## src/rtl/ram_arbiter.sv

```systemverilog
// ram_arbiter: shares one single-port 8-bit RAM between the CPU bus and a DMA master.
// Each access is sequenced IDLE -> ACCESS -> WAIT -> DONE, and the granted port gets a
// one-cycle ready pulse when the access completes.
// Build macro RAM_ARB_CPU_PRIORITY_EN: when defined, the CPU always wins a tie (fixed
// priority). When undefined (the default), ties alternate round-robin.
module ram_arbiter #(
    parameter int unsigned ADDR_W      = 16,
    parameter int unsigned MEM_LATENCY = 1
) (
    input  logic              clk,
    input  logic              reset_n,
    input  logic              cpu_req,
    input  logic              cpu_we,
    input  logic [ADDR_W-1:0] cpu_addr,
    input  logic [7:0]        cpu_wr_data,
    output logic [7:0]        cpu_rd_data,
    output logic              cpu_ready,
    input  logic              dma_req,
    input  logic              dma_we,
    input  logic [ADDR_W-1:0] dma_addr,
    input  logic [7:0]        dma_wr_data,
    output logic [7:0]        dma_rd_data,
    output logic              dma_ready,
    output logic [ADDR_W-1:0] mem_addr,
    output logic [7:0]        mem_wr_data,
    output logic              mem_wren,
    input  logic [7:0]        mem_rd_data,
    output logic              busy
);

    typedef enum logic [1:0] {StIdle, StAccess, StWait, StDone} state_e;

    state_e            r_state;
    state_e            w_state_next;
    logic [1:0]        r_wait_cnt;
    logic              r_grant_dma;
    logic              r_we;
    logic [ADDR_W-1:0] r_mem_addr;
    logic [7:0]        r_mem_wr_data;
    logic              r_mem_wren;
    logic [7:0]        r_cpu_rd_data;
    logic [7:0]        r_dma_rd_data;
    logic              r_cpu_ready;
    logic              r_dma_ready;
    logic              w_req_any;
    logic              w_grant_dma;

    assign w_req_any = cpu_req | dma_req;

`ifdef RAM_ARB_CPU_PRIORITY_EN
    // Fixed priority: DMA is served only while the CPU is not asking.
    assign w_grant_dma = dma_req & ~cpu_req;
`else
    // 1 = DMA held the last grant; reset to DMA so the CPU wins the first tie.
    logic r_rr_last_dma;

    assign w_grant_dma = dma_req & (~cpu_req | ~r_rr_last_dma);

    // Remember which port was granted last for the round-robin tie-break.
    always_ff @(posedge clk or negedge reset_n) begin
        if (!reset_n) begin
            r_rr_last_dma <= 1'b1;
        end else if (r_state == StIdle && w_req_any) begin
            r_rr_last_dma <= w_grant_dma;
        end
    end
`endif

    // State register.
    always_ff @(posedge clk or negedge reset_n) begin
        if (!reset_n) begin
            r_state <= StIdle;
        end else begin
            r_state <= w_state_next;
        end
    end

    // Next-state logic; DONE always returns to IDLE so requests seen there are ignored.
    always_comb begin
        w_state_next = r_state;
        unique case (r_state)
            StIdle:   if (w_req_any) w_state_next = StAccess;
            StAccess: w_state_next = StWait;
            StWait:   if (r_wait_cnt == 2'd0) w_state_next = StDone;
            StDone:   w_state_next = StIdle;
            default:  w_state_next = StIdle;
        endcase
    end

    // Datapath: latch the granted request, time the RAM latency, return data and ready.
    always_ff @(posedge clk or negedge reset_n) begin
        if (!reset_n) begin
            r_wait_cnt    <= 2'd0;
            r_grant_dma   <= 1'b0;
            r_we          <= 1'b0;
            r_mem_addr    <= '0;
            r_mem_wr_data <= 8'h00;
            r_mem_wren    <= 1'b0;
            r_cpu_rd_data <= 8'h00;
            r_dma_rd_data <= 8'h00;
            r_cpu_ready   <= 1'b0;
            r_dma_ready   <= 1'b0;
        end else begin
            r_cpu_ready <= 1'b0;
            r_dma_ready <= 1'b0;
            unique case (r_state)
                StIdle: begin
                    if (w_req_any) begin
                        r_grant_dma   <= w_grant_dma;
                        r_we          <= w_grant_dma ? dma_we : cpu_we;
                        r_mem_addr    <= w_grant_dma ? dma_addr : cpu_addr;
                        r_mem_wr_data <= w_grant_dma ? dma_wr_data : cpu_wr_data;
                        r_mem_wren    <= w_grant_dma ? dma_we : cpu_we;
                    end
                end
                StAccess: begin
                    // Write enable is exactly one cycle wide.
                    r_mem_wren <= 1'b0;
                    r_wait_cnt <= 2'(MEM_LATENCY - 1);
                end
                StWait: begin
                    if (r_wait_cnt == 2'd0) begin
                        // Writes still pulse ready but leave both rd_data registers alone.
                        if (!r_we) begin
                            if (r_grant_dma) begin
                                r_dma_rd_data <= mem_rd_data;
                            end else begin
                                r_cpu_rd_data <= mem_rd_data;
                            end
                        end
                        r_cpu_ready <= ~r_grant_dma;
                        r_dma_ready <= r_grant_dma;
                    end else begin
                        r_wait_cnt <= r_wait_cnt - 2'd1;
                    end
                end
                StDone: begin
                end
                default: begin
                end
            endcase
        end
    end

    assign mem_addr    = r_mem_addr;
    assign mem_wr_data = r_mem_wr_data;
    assign mem_wren    = r_mem_wren;
    assign cpu_rd_data = r_cpu_rd_data;
    assign dma_rd_data = r_dma_rd_data;
    assign cpu_ready   = r_cpu_ready;
    assign dma_ready   = r_dma_ready;
    assign busy        = (r_state != StIdle);

endmodule
```

## config.mk

```make
export PLATFORM = ihp-sg13g2
export DESIGN_NAME = ram_arbiter
export DESIGN_NICKNAME = d
export VERILOG_FILES = /design/src/rtl/ram_arbiter.sv
export SDC_FILE = /design/constraint.sdc
export NUM_CORES = 1
export LEC_CHECK = 0
export ABC_AREA = 1
export BUFFER_PORTS_ARGS = -buffer_cell sg13g2_buf_1
export CORE_ASPECT_RATIO = 1.1
export CORE_MARGIN = 20
export CORE_UTILIZATION = 49
export CTS_CLUSTER_DIAMETER = 120
export DETAILED_ROUTE_END_ITERATION = 8
export PLACE_DENSITY = 0.81
export SLEW_MARGIN = 5
export SYNTH_ARGS = -nofsm -noshare
export SYNTH_HDL_FRONTEND = slang
export SYNTH_SLANG_ARGS = --single-unit
```

## constraint.sdc

```tcl
create_clock -name clk -period 1.4 [get_ports clk]
set_clock_uncertainty 0.15 [all_clocks]
set_input_delay 0.28 -clock clk [delete_from_list [all_inputs] [get_ports clk]]
set_output_delay 0.28 -clock clk [all_outputs]
set_load 0.005 [all_outputs]
```

==> results.sh, run 1 <==
export IMPL_max_slew_margin_pct=90.4
export IMPL_synth_area_leader_cell="dfrbpq_1"
export IMPL_core_mm2=0.00830
export IMPL_cts_resized=0
export IMPL_detail_route_antenna_nets=0
export IMPL_place_hpwl_um=8350
export IMPL_rsz0062_at_grt="no"
export IMPL_grt_pass1_wl_um=15300
export IMPL_postCtsHoldBufs=0
export IMPL_arrival_ns=1.17
export IMPL_clk_path_buf_depth=2
export IMPL_synth_nets=319
export IMPL_cts_buffers=9
export IMPL_path_max_fanout=8
export IMPL_regToRegSetupSlack_ns=0.18
export IMPL_chipHeight_um=137
export IMPL_num_rows=25
export IMPL_htreeDepth=3
export IMPL_leakagePower_uw=0.211
export IMPL_track_usage_pct=7.89
export IMPL_antenna_found_initial=0
export IMPL_final_area_mm2=0.00527
export IMPL_cts_tree="built"
export IMPL_yosysMostFrequentCell="nand3_1"
export IMPL_cts_sinks=50
export IMPL_drv_fanout=0
export IMPL_synth_area_mm2=0.00421
export IMPL_postCtsSetupRepairBufs=0
export IMPL_wirelength_um=9870
export IMPL_grt_overflow_total=0
export IMPL_cp_end_kind="flop"
export IMPL_cts_clk_slew_worst_paths_ns=0.05
export IMPL_die_w_um=128
export IMPL_n_antenna_cell=0
export IMPL_fin_crit_ns=1.22
export IMPL_worstMarginPinSlew_ns=0.239
export IMPL_status="completed"
export IMPL_crit_required_ns=1.35
export IMPL_avgSynthCellArea_um2=16.4
export IMPL_crit_path_top_delay_cell="dfrbpq_1"
export IMPL_path_buf_inv=3
export IMPL_fin_crit_sh_pct=86.9
export IMPL_seq_area_frac_synth_pct=58.1
export IMPL_drt_first_pass_iters=4
export IMPL_clkLatencyLatePin_ns=0.22
export IMPL_hp_start="cpu_wr_data[7]"
export IMPL_grt_max_degree=9
export IMPL_ys_types=16
export IMPL_nFillCells=456
export IMPL_vdd_drop_max_v=0.00764
export IMPL_worstSetupPathDepth=7
export IMPL_ys_dominant_reg_cell="dfrbpq_1"
export IMPL_drc=0
export IMPL_cpPeakStageDelay_ns=0.21
export IMPL_tapCellCount=0
export IMPL_nNetsFinal=457
export IMPL_r2r_start="r_state[0]$_DFFE_PN0P_"
export IMPL_maxCapViolCount=0
export IMPL_syn_inst=257
export IMPL_cts_root_buf="buf_4"
export IMPL_path_delay_family="simple AND/OR/NAND/NOR gates"
export IMPL_dieArea_mm2=0.0176
export IMPL_startpoint="r_state[0]$_DFFE_PN0P_"
export IMPL_setup_viol_count_final=0
export IMPL_fmax_mhz=822
export IMPL_hp_class="in2reg"
export IMPL_place_gp_congestion=0.579
export IMPL_start_util_pct=50.8
export IMPL_yosys_top_cells_area="dfrbpq_1 58%, nand3_1 16%, nand2_1 12%"
export IMPL_route_detailed_wl_per_inst_um=24.7
export IMPL_place_area_mm2=0.00510
export IMPL_worstPathCellList="nor2_2 > inv_2 > nor2_2 > buf_2 > buf_1 > nand3_1 > nand3_1"
export IMPL_vias_per_cell=5.63
export IMPL_final_layout_size_suffix_gt1_share_pct=5.76
export IMPL_start_kind="flop"
export IMPL_grt_pass1_vias=2298
export IMPL_yosys_warnings=1
export IMPL_vias=2247
export IMPL_yosysTopAreaCellShare_pct=58.1
export IMPL_area_growth_pct=25.0
export IMPL_dr_first_iter_drc_count=153
export IMPL_worstSetupEndpoint="mem_addr[1]$_DFFE_PN0P_"
export IMPL_power_density_mw_per_mm2=981
export IMPL_synth_seq_cells=50
export IMPL_regToRegEndpoint="mem_addr[1]$_DFFE_PN0P_"
export IMPL_finalSetupTns_ns=0
export IMPL_hold_viol=0
export IMPL_ios=106
export IMPL_r2r_cells=7
export IMPL_synthTopCellsByCount="76 x nand3_1, 69 x nand2_1, 50 x dfrbpq_1"
export IMPL_slew_violations=0
export IMPL_io_buffers=105
export IMPL_criticalPathCategory="reg2reg"
==> worst min-delay path by stage <==
stage	endpoint	depth (start not counted)
finish	mem_wr_data[7]$_DFFE_PN0P_	3
CTS	mem_wr_data[7]$_DFFE_PN0P_	3
floorplan	r_we$_DFFE_PN0P_	2
detailed placement	cpu_ready$_DFF_PN0_	1
global placement	cpu_ready$_DFF_PN0_	1
global route	mem_wr_data[3]$_DFFE_PN0P_	3
==> per-layer routing <==
layer   vias to the layer above  track usage [%]  routed length [um]
Metal5                        -                0                   0
Metal3                       39             11.3                4050
Metal2                     1013             21.2                5590
Metal4                        0                0                 228
Metal1                     1195                -                   -
==> final cells by class <==
| cell class | instances | area (um^2) | area share (%) |
|---|---|---|---|
| multi-input cells | 178 | 1520 | 28.9 |
| clock inverters | 6 | 32.7 | 0.620 |
| repair buffers | 144 | 1060 | 20.1 |
| flip-flops and latches | 50 | 2450 | 46.5 |
| inverters | 12 | 68.9 | 1.31 |
| clock buffers | 9 | 131 | 2.48 |
==> worst register-to-register path, stage delays in order, from the launching register on <==
cell and delay, ns:
dfrbpq_1 0.21, nor2_2 0.15, inv_2 0.06, nor2_2 0.07, buf_2 0.13, buf_1 0.17, nand3_1 0.10, nand3_1 0.06
==> layout by cell type, fill, tap and decap left out, drive strengths merged <==
cell type and count:
buf 153, nand3 76, nand2 69, dfrbpq 50, nand4 18, inv 18, nor2 8, o21ai 4
a21oi 2, nand2b 1
==> flip-flops by register name, indices dropped and copies added (netlist names), 2 cells and up <==
name,cells
cpu_rd_data,8
mem_addr,16
r_wait_cnt,2
dma_rd_data,8
mem_wr_data,8
r_state,2
==> per-stage QoR <==
| stage | util [%] | std cells | worst slack [ns] | hold slack, ns | power, uW |
|---|---|---|---|---|---|
| finish | 63.4 | 399 | 0.184 | 0.0834 | 5170 |
| global route | 63.4 | 399 | 0.0783 | 0.0684 | 5490 |
| CTS | 63.4 | 399 | 0.189 | 0.0740 | 5210 |
| detailed placement | 61.5 | 384 | 0.122 | 0.131 | 4670 |
| global placement | 61.5 | 384 | 0.182 | 0.127 | 4600 |
| floorplan | - | 257 | 0.382 | 0.121 | 3970 |
==> logic make-up after synthesis <==
kind of cell	count (synthesis)	synth area share (%)
AOI/OAI and AO/OA	6	1.42
and+or+nand+nor	172	34.8
buffers and inverters	29	5.68
DFF	50	58.1
==> report_power, final <==
group | internal (uW) | total [uW] | switching, uW
Sequential | 2860 | 3070 | 209
Clock | 250 | 548 | 298
Combinational | 626 | 1550 | 923
Total | 3740 | 5170 | 1430
No activity file was read; power rests on OpenSTA's default activity.
==> inputs of run 2 (changes only) <==
--- a/config.mk
+++ b/config.mk
@@ -9,10 +9,11 @@
 export BUFFER_PORTS_ARGS = -buffer_cell sg13g2_buf_1
 export CORE_ASPECT_RATIO = 1.1
 export CORE_MARGIN = 20
-export CORE_UTILIZATION = 49
+export CORE_UTILIZATION = 48
 export CTS_CLUSTER_DIAMETER = 120
+export CTS_CLUSTER_SIZE = 8
 export DETAILED_ROUTE_END_ITERATION = 8
-export PLACE_DENSITY = 0.81
+export PLACE_DENSITY = 0.8
 export SLEW_MARGIN = 5
 export SYNTH_ARGS = -nofsm -noshare
 export SYNTH_HDL_FRONTEND = slang
==> results.sh, run 2 (same netlist as run 1, synthesis figures left out) <==
export IMPL_clk_path_buf_depth=2
export IMPL_p_switching_uw=1410
export IMPL_n_antenna_cell=0
export IMPL_criticalPathCategory="reg2reg"
export IMPL_hp_start="cpu_wr_data[0]"
export IMPL_r2r_start="r_state[0]$_DFFE_PN0P_"
export IMPL_power_uw=5170
export IMPL_vdd_drop_max_v=0.00532
export IMPL_io_buffers=105
export IMPL_largest_reg_flops=16
export IMPL_wirelength_um=9650
export IMPL_chipHeight_um=138
export IMPL_path_max_fanout=8
export IMPL_cts_resized=0
export IMPL_seqCellArea_mm2=0.00245
export IMPL_hold_viol=0
export IMPL_detail_route_antenna_nets=0
export IMPL_place_hpwl_um=8130
export IMPL_final_area_mm2=0.00530
export IMPL_arrival_ns=1.10
export IMPL_max_slew_margin_pct=90.4
export IMPL_grt_pass1_vias=2312
export IMPL_cts_sinks=50
export IMPL_nFillCells=447
export IMPL_power_density_mw_per_mm2=975
export IMPL_internal_power_uw=3750
export IMPL_worstMarginPinSlew_ns=0.242
export IMPL_area_growth_pct=25.8
export IMPL_fin_crit_ns=1.14
export IMPL_place_area_mm2=0.00513
export IMPL_crit_required_ns=1.36
export IMPL_route_detailed_wl_per_inst_um=24.3
export IMPL_vias_per_cell=5.67
export IMPL_clkPwrFrac_pct=10.8
export IMPL_dieArea_mm2=0.0179
export IMPL_start_util_pct=50.2
export IMPL_hold_path_end="mem_wr_data[0]$_DFFE_PN0P_"
export IMPL_start_kind="flop"
export IMPL_die_w_um=129
export IMPL_postCtsSetupRepairBufs=0
export IMPL_drt_first_pass_iters=4
export IMPL_htreeDepth=3
export IMPL_cts_clk_slew_worst_paths_ns=0.05
export IMPL_worst_slack_ns=0.261
export IMPL_fin_crit_sh_pct=81.4
export IMPL_finalSetupTns_ns=0
export IMPL_dr_first_iter_drc_count=132
export IMPL_ios=106
export IMPL_drv_fanout=0
export IMPL_status="completed"
export IMPL_clkLatencyLatePin_ns=0.23
export IMPL_cts_tree="built"
export IMPL_final_cell_mix="130 x buf_1, 76 x nand3_1, 69 x nand2_1"
export IMPL_preCtsSetupSlack_ns=0.102
export IMPL_num_rows=25
export IMPL_cts_buffers=9
export IMPL_combinationalPowerShare_pct=29.9
export IMPL_setup_viol_count_final=0
export IMPL_cts_root_buf="buf_4"
export IMPL_hp_class="in2reg"
export IMPL_grt_max_degree=9
export IMPL_postCtsHoldBufs=0
export IMPL_rsz0062_at_grt="no"
export IMPL_track_usage_pct=7.64
export IMPL_fmax_mhz=878
export IMPL_regToRegSetupSlack_ns=0.26
export IMPL_slew_violations=0
export IMPL_antenna_found_initial=0
export IMPL_core_mm2=0.00839
export IMPL_leakagePower_uw=0.218
export IMPL_tapCellCount=0
export IMPL_regToRegEndpoint="mem_addr[3]$_DFFE_PN0P_"
export IMPL_switching_share_pct=27.4
export IMPL_vias=2251
export IMPL_r2r_cells=7
export IMPL_cp_end_kind="flop"
export IMPL_final_layout_size_suffix_gt1_share_pct=6.80
export IMPL_multiInputGateArea_mm2=0.00152
export IMPL_place_gp_congestion=0.564
export IMPL_hold_path_cell_count=3
export IMPL_layout_cells_most_common="buf_1"
export IMPL_grt_overflow_total=0
export IMPL_grt_pass1_wl_um=15000
export IMPL_maxCapViolCount=0
export IMPL_nNetsFinal=455
export IMPL_seq_power_share_pct=59.3
export IMPL_drc=0
[run 2: cell types whose count changed in the layout (fill, tap and decap cells not counted), sizes merged]
cell  delta
buf      -2
[run 2: worst max-delay path: stages, from the launching register on]
cell and delay (ns):
dfrbpq_1 0.21, nor2_2 0.11, inv_2 0.05, nor2_2 0.09
buf_2 0.14, buf_2 0.13, nand3_1 0.10, nand3_1 0.05
[run 2: metal layers]
| layer | wire (um) | vias to the layer above | global-route usage, % |
|---|---|---|---|
| Metal1 | - | 1193 | - |
| Metal2 | 5350 | 988 | 20.4 |
| Metal3 | 4020 | 66 | 11.0 |
| Metal4 | 232 | 4 | 0 |
| Metal5 | 40 | - | 0 |
[run 2: power groups by stage]
stage               Combinational [uW]  Clock, uW  Sequential (uW)
floorplan                          893          0             3080
global placement                  1520          0             3090
detailed placement                1570          0             3100
CTS                               1570        575             3070
global route                      1760        617             3110
finish                            1550        559             3060
[run 2: worst max path at each step]
stage                                  to  cells after the start  slack (ns)                   start
6_report          mem_addr[3]$_DFFE_PN0P_                      7        0.26  r_state[0]$_DFFE_PN0P_
2_1_floorplan     mem_addr[0]$_DFFE_PN0P_                      5        0.38                 cpu_req
5_1_grt           mem_addr[1]$_DFFE_PN0P_                      5        0.15  r_state[0]$_DFFE_PN0P_
4_1_cts        mem_wr_data[4]$_DFFE_PN0P_                      7        0.25  r_state[0]$_DFFE_PN0P_
3_5_place_dp   mem_wr_data[2]$_DFFE_PN0P_                      7        0.10                 cpu_req
3_3_place_gp   mem_wr_data[7]$_DFFE_PN0P_                      7        0.15                 cpu_req
[run 2: layout make-up]
| cell class | count | share of cell area, % |
|---|---|---|
| clock inverters | 6 | 0.616 |
| multi-input cells | 178 | 28.8 |
| flip-flops and latches | 50 | 46.2 |
| inverters | 12 | 1.30 |
| repair buffers | 142 | 20.6 |
| clock buffers | 9 | 2.47 |
[run 2: per-stage QoR]
stage / utilization, % / hold WS, ns / instances
floorplan: - / 0.121 / 257
global placement: 61.2 / 0.121 / 382
detailed placement: 61.2 / 0.123 / 382
CTS: 63.1 / 0.0684 / 397
global route: 63.1 / 0.0620 / 397
finish: 63.1 / 0.0792 / 397
==> inputs of run 3 (changes only) <==
--- a/config.mk
+++ b/config.mk
@@ -5,15 +5,15 @@
 export SDC_FILE = /design/constraint.sdc
 export NUM_CORES = 1
 export LEC_CHECK = 0
-export ABC_AREA = 1
+export ABC_AREA = 0
 export BUFFER_PORTS_ARGS = -buffer_cell sg13g2_buf_1
 export CORE_ASPECT_RATIO = 1.1
 export CORE_MARGIN = 20
-export CORE_UTILIZATION = 48
+export CORE_UTILIZATION = 47
 export CTS_CLUSTER_DIAMETER = 120
 export CTS_CLUSTER_SIZE = 8
 export DETAILED_ROUTE_END_ITERATION = 8
-export PLACE_DENSITY = 0.8
+export PLACE_DENSITY = 0.81
 export SLEW_MARGIN = 5
 export SYNTH_ARGS = -nofsm -noshare
 export SYNTH_HDL_FRONTEND = slang
==> constraint.sdc (replaced) <==
create_clock -name clk -period 1.2 [get_ports clk]
set_clock_uncertainty 0.15 [all_clocks]
set_input_delay 0.24 -clock clk [delete_from_list [all_inputs] [get_ports clk]]
set_output_delay 0.24 -clock clk [all_outputs]
set_load 0.005 [all_outputs]
==> results.sh, run 3 <==
export IMPL_internal_power_uw=4490
export IMPL_place_hpwl_um=6940
export IMPL_track_usage_pct=6.87
export IMPL_seqCellArea_mm2=0.00245
export IMPL_clk_path_buf_depth=2
export IMPL_holdWs_ns=0.0445
export IMPL_path_delay_family="simple AND/OR/NAND/NOR gates"
export IMPL_yosysTopAreaCellShare_pct=64.5
export IMPL_setup_viol_count_final=0
export IMPL_p_switching_uw=1340
export IMPL_synth_seq_cells=50
export IMPL_yosysMostFrequentCell="dfrbpq_1"
export IMPL_wirelength_um=8230
export IMPL_syn_inst=184
export IMPL_clkLatencyLatePin_ns=0.23
export IMPL_yosys_warnings=1
export IMPL_dr_first_iter_drc_count=87
export IMPL_cts_sinks=50
export IMPL_drv_fanout=0
export IMPL_area_growth_pct=31.4
export IMPL_cp_end_kind="flop"
export IMPL_maxCapViolCount=0
export IMPL_nFillCells=402
export IMPL_vdd_drop_max_v=0.0148
export IMPL_fin_crit_sh_pct=96.8
export IMPL_hold_viol=0
export IMPL_path_max_fanout=8
export IMPL_criticalPathCategory="reg2reg"
export IMPL_slew_violations=0
export IMPL_cts_buffers=9
export IMPL_final_layout_size_suffix_gt1_share_pct=8.95
export IMPL_status="completed"
export IMPL_drc=0
export IMPL_drt_first_pass_iters=4
export IMPL_start_util_pct=49.0
export IMPL_stdcell_count=324
export IMPL_ios=106
export IMPL_num_rows=24
export IMPL_chipHeight_um=134
export IMPL_nNetsFinal=382
export IMPL_synthTopCellsByCount="50 x dfrbpq_1, 27 x inv_1, 27 x o21ai_1"
export IMPL_grt_overflow_total=0
export IMPL_max_slew_margin_pct=91.3
export IMPL_clkPwrFrac_pct=11.2
export IMPL_synth_area_mm2=0.00380
export IMPL_start_kind="flop"
export IMPL_synth_nets=246
export IMPL_ys_types=20
export IMPL_synth_area_leader_cell="dfrbpq_1"
export IMPL_seq_power_share_pct=61.3
export IMPL_power_density_mw_per_mm2=1170
export IMPL_vias_per_cell=5.33
export IMPL_final_cell_mix="120 x buf_1, 49 x dfrbpq_1, 33 x inv_1"
export IMPL_core_mm2=0.00775
export IMPL_avgSynthCellArea_um2=20.6
export IMPL_grt_max_degree=9
export IMPL_worstMarginPinSlew_ns=0.219
export IMPL_grt_pass1_vias=1836
export IMPL_cpPeakStageDelay_ns=0.21
export IMPL_switching_share_pct=23.0
export IMPL_die_w_um=126
export IMPL_path_buf_inv=1
export IMPL_tapCellCount=0
export IMPL_crit_path_top_delay_cell="dfrbpq_2"
export IMPL_cts_clk_slew_worst_paths_ns=0.05
export IMPL_fmax_mhz=861
export IMPL_dieArea_mm2=0.0169
export IMPL_vias=1727
export IMPL_multiInputGateArea_mm2=0.00112
export IMPL_n_antenna_cell=0
export IMPL_place_gp_congestion=0.565
export IMPL_io_buffers=105
export IMPL_seq_area_frac_synth_pct=64.5
export IMPL_dp_cells=307
export IMPL_detail_route_antenna_nets=0
export IMPL_layout_cells_most_common="buf_1"
export IMPL_route_detailed_wl_per_inst_um=25.4
export IMPL_combinationalPowerShare_pct=27.6
export IMPL_hp_class="in2reg"
export IMPL_fin_crit_ns=1.16
export IMPL_postCtsHoldBufs=0
export IMPL_antenna_found_initial=0
export IMPL_arrival_ns=1.13
export IMPL_worstPathCellList="nand2b_2 > or3_2 > nor3_2 > buf_8 > mux2_1"
export IMPL_yosys_top_cells_area="dfrbpq_1 64%, mux2_1 8.6%, a22oi_1 7.1%"
export IMPL_cts_tree="built"
export IMPL_htreeDepth=3
export IMPL_grt_pass1_wl_um=12500
export IMPL_largest_reg_flops=16
export IMPL_ys_dominant_reg_cell="dfrbpq_1"
export IMPL_crit_required_ns=1.17
export IMPL_cts_root_buf="buf_4"
export IMPL_leakagePower_uw=0.199
[run 3: cell types whose count changed after synthesis, sizes merged, moves of 18 or more]
cell and change:
nand2 -62, mux2 +18, a22oi +25, nand3 -76, nand4 -18, o21ai +23
[run 3: routing by layer]
| metal | track usage (%) | vias up | wire length, um |
|---|---|---|---|
| Metal1 | - | 951 | - |
| Metal2 | 17.3 | 754 | 4230 |
| Metal3 | 11.0 | 22 | 3850 |
| Metal4 | 0 | 0 | 145 |
| Metal5 | 0 | - | 0 |
[run 3: stage by stage]
step                util (%)  cell area (um^2)  power (uW)  setup TNS [ns]  worst slack [ns]
floorplan                  -              3800        4420          -0.146           -0.0183
global placement        62.0              4810        5180               0            0.0396
detailed placement      62.0              4810        5230               0            0.0397
CTS                     64.1              4970        5870               0            0.0250
global route            64.4              4990        6180         -0.0141          -0.00496
finish                  64.4              4990        5840               0            0.0380
[run 3: worst reg2reg max path, stage by stage (launching register included)]
cell	delay [ns]
dfrbpq_2	0.21
nand2b_2	0.13
or3_2	0.19
nor3_2	0.10
buf_8	0.11
mux2_1	0.16
[run 3: cell families (layout without fill, tap and decap cells)]
kind of cell	count (synthesis)	in the layout	synth area share, %
buffers and inverters	37	177	6.21
AO/OA/AOI/OAI	55	55	14.6
XOR/XNOR	1	1	0.382
AND/OR/NAND/NOR	23	23	5.73
flip-flops	50	50	64.5
multiplexers	18	18	8.60
[run 3: power by group through the flow]
stage	combinational (uW)	sequential, uW	clock, uW
after floorplan	811	3610	0
after global placement	1580	3600	0
after detailed placement	1610	3620	0
after CTS	1620	3590	665
after global routing	1810	3650	727
final	1610	3580	652
[run 3: layout make-up]
type | instances | area share, %
Sequential cell | 50 | 49.1
Multi-Input combinational cell | 97 | 22.4
Timing Repair Buffer | 135 | 22.3
Inverter | 27 | 2.94
Clock buffer | 9 | 2.62
Clock inverter | 6 | 0.654
[run 3: what timing repair did]
item	in CTS	in global routing
resized for setup	0	2
setup endpoints to repair	0	34
setup buffers	0	2
[run 3: final timing paths]
path	to	cells past startpoint	startpoint	slack, ns
worst max-delay path	cpu_rd_data[7]$_DFFE_PN0P_	5	r_state[0]$_DFFE_PN0P_	0.04
worst min-delay path	mem_addr[6]$_DFFE_PN0P_	3	dma_addr[6]	0.04
worst max register to register	cpu_rd_data[7]$_DFFE_PN0P_	5	r_state[0]$_DFFE_PN0P_	0.04
worst min register to register	mem_addr[15]$_DFFE_PN0P_	2	mem_addr[15]$_DFFE_PN0P_	0.15
max in group asynchronous	dma_rd_data[7]$_DFFE_PN0P_	3	reset_n	0.48
min in group asynchronous	mem_wr_data[3]$_DFFE_PN0P_	2	reset_n	0.13
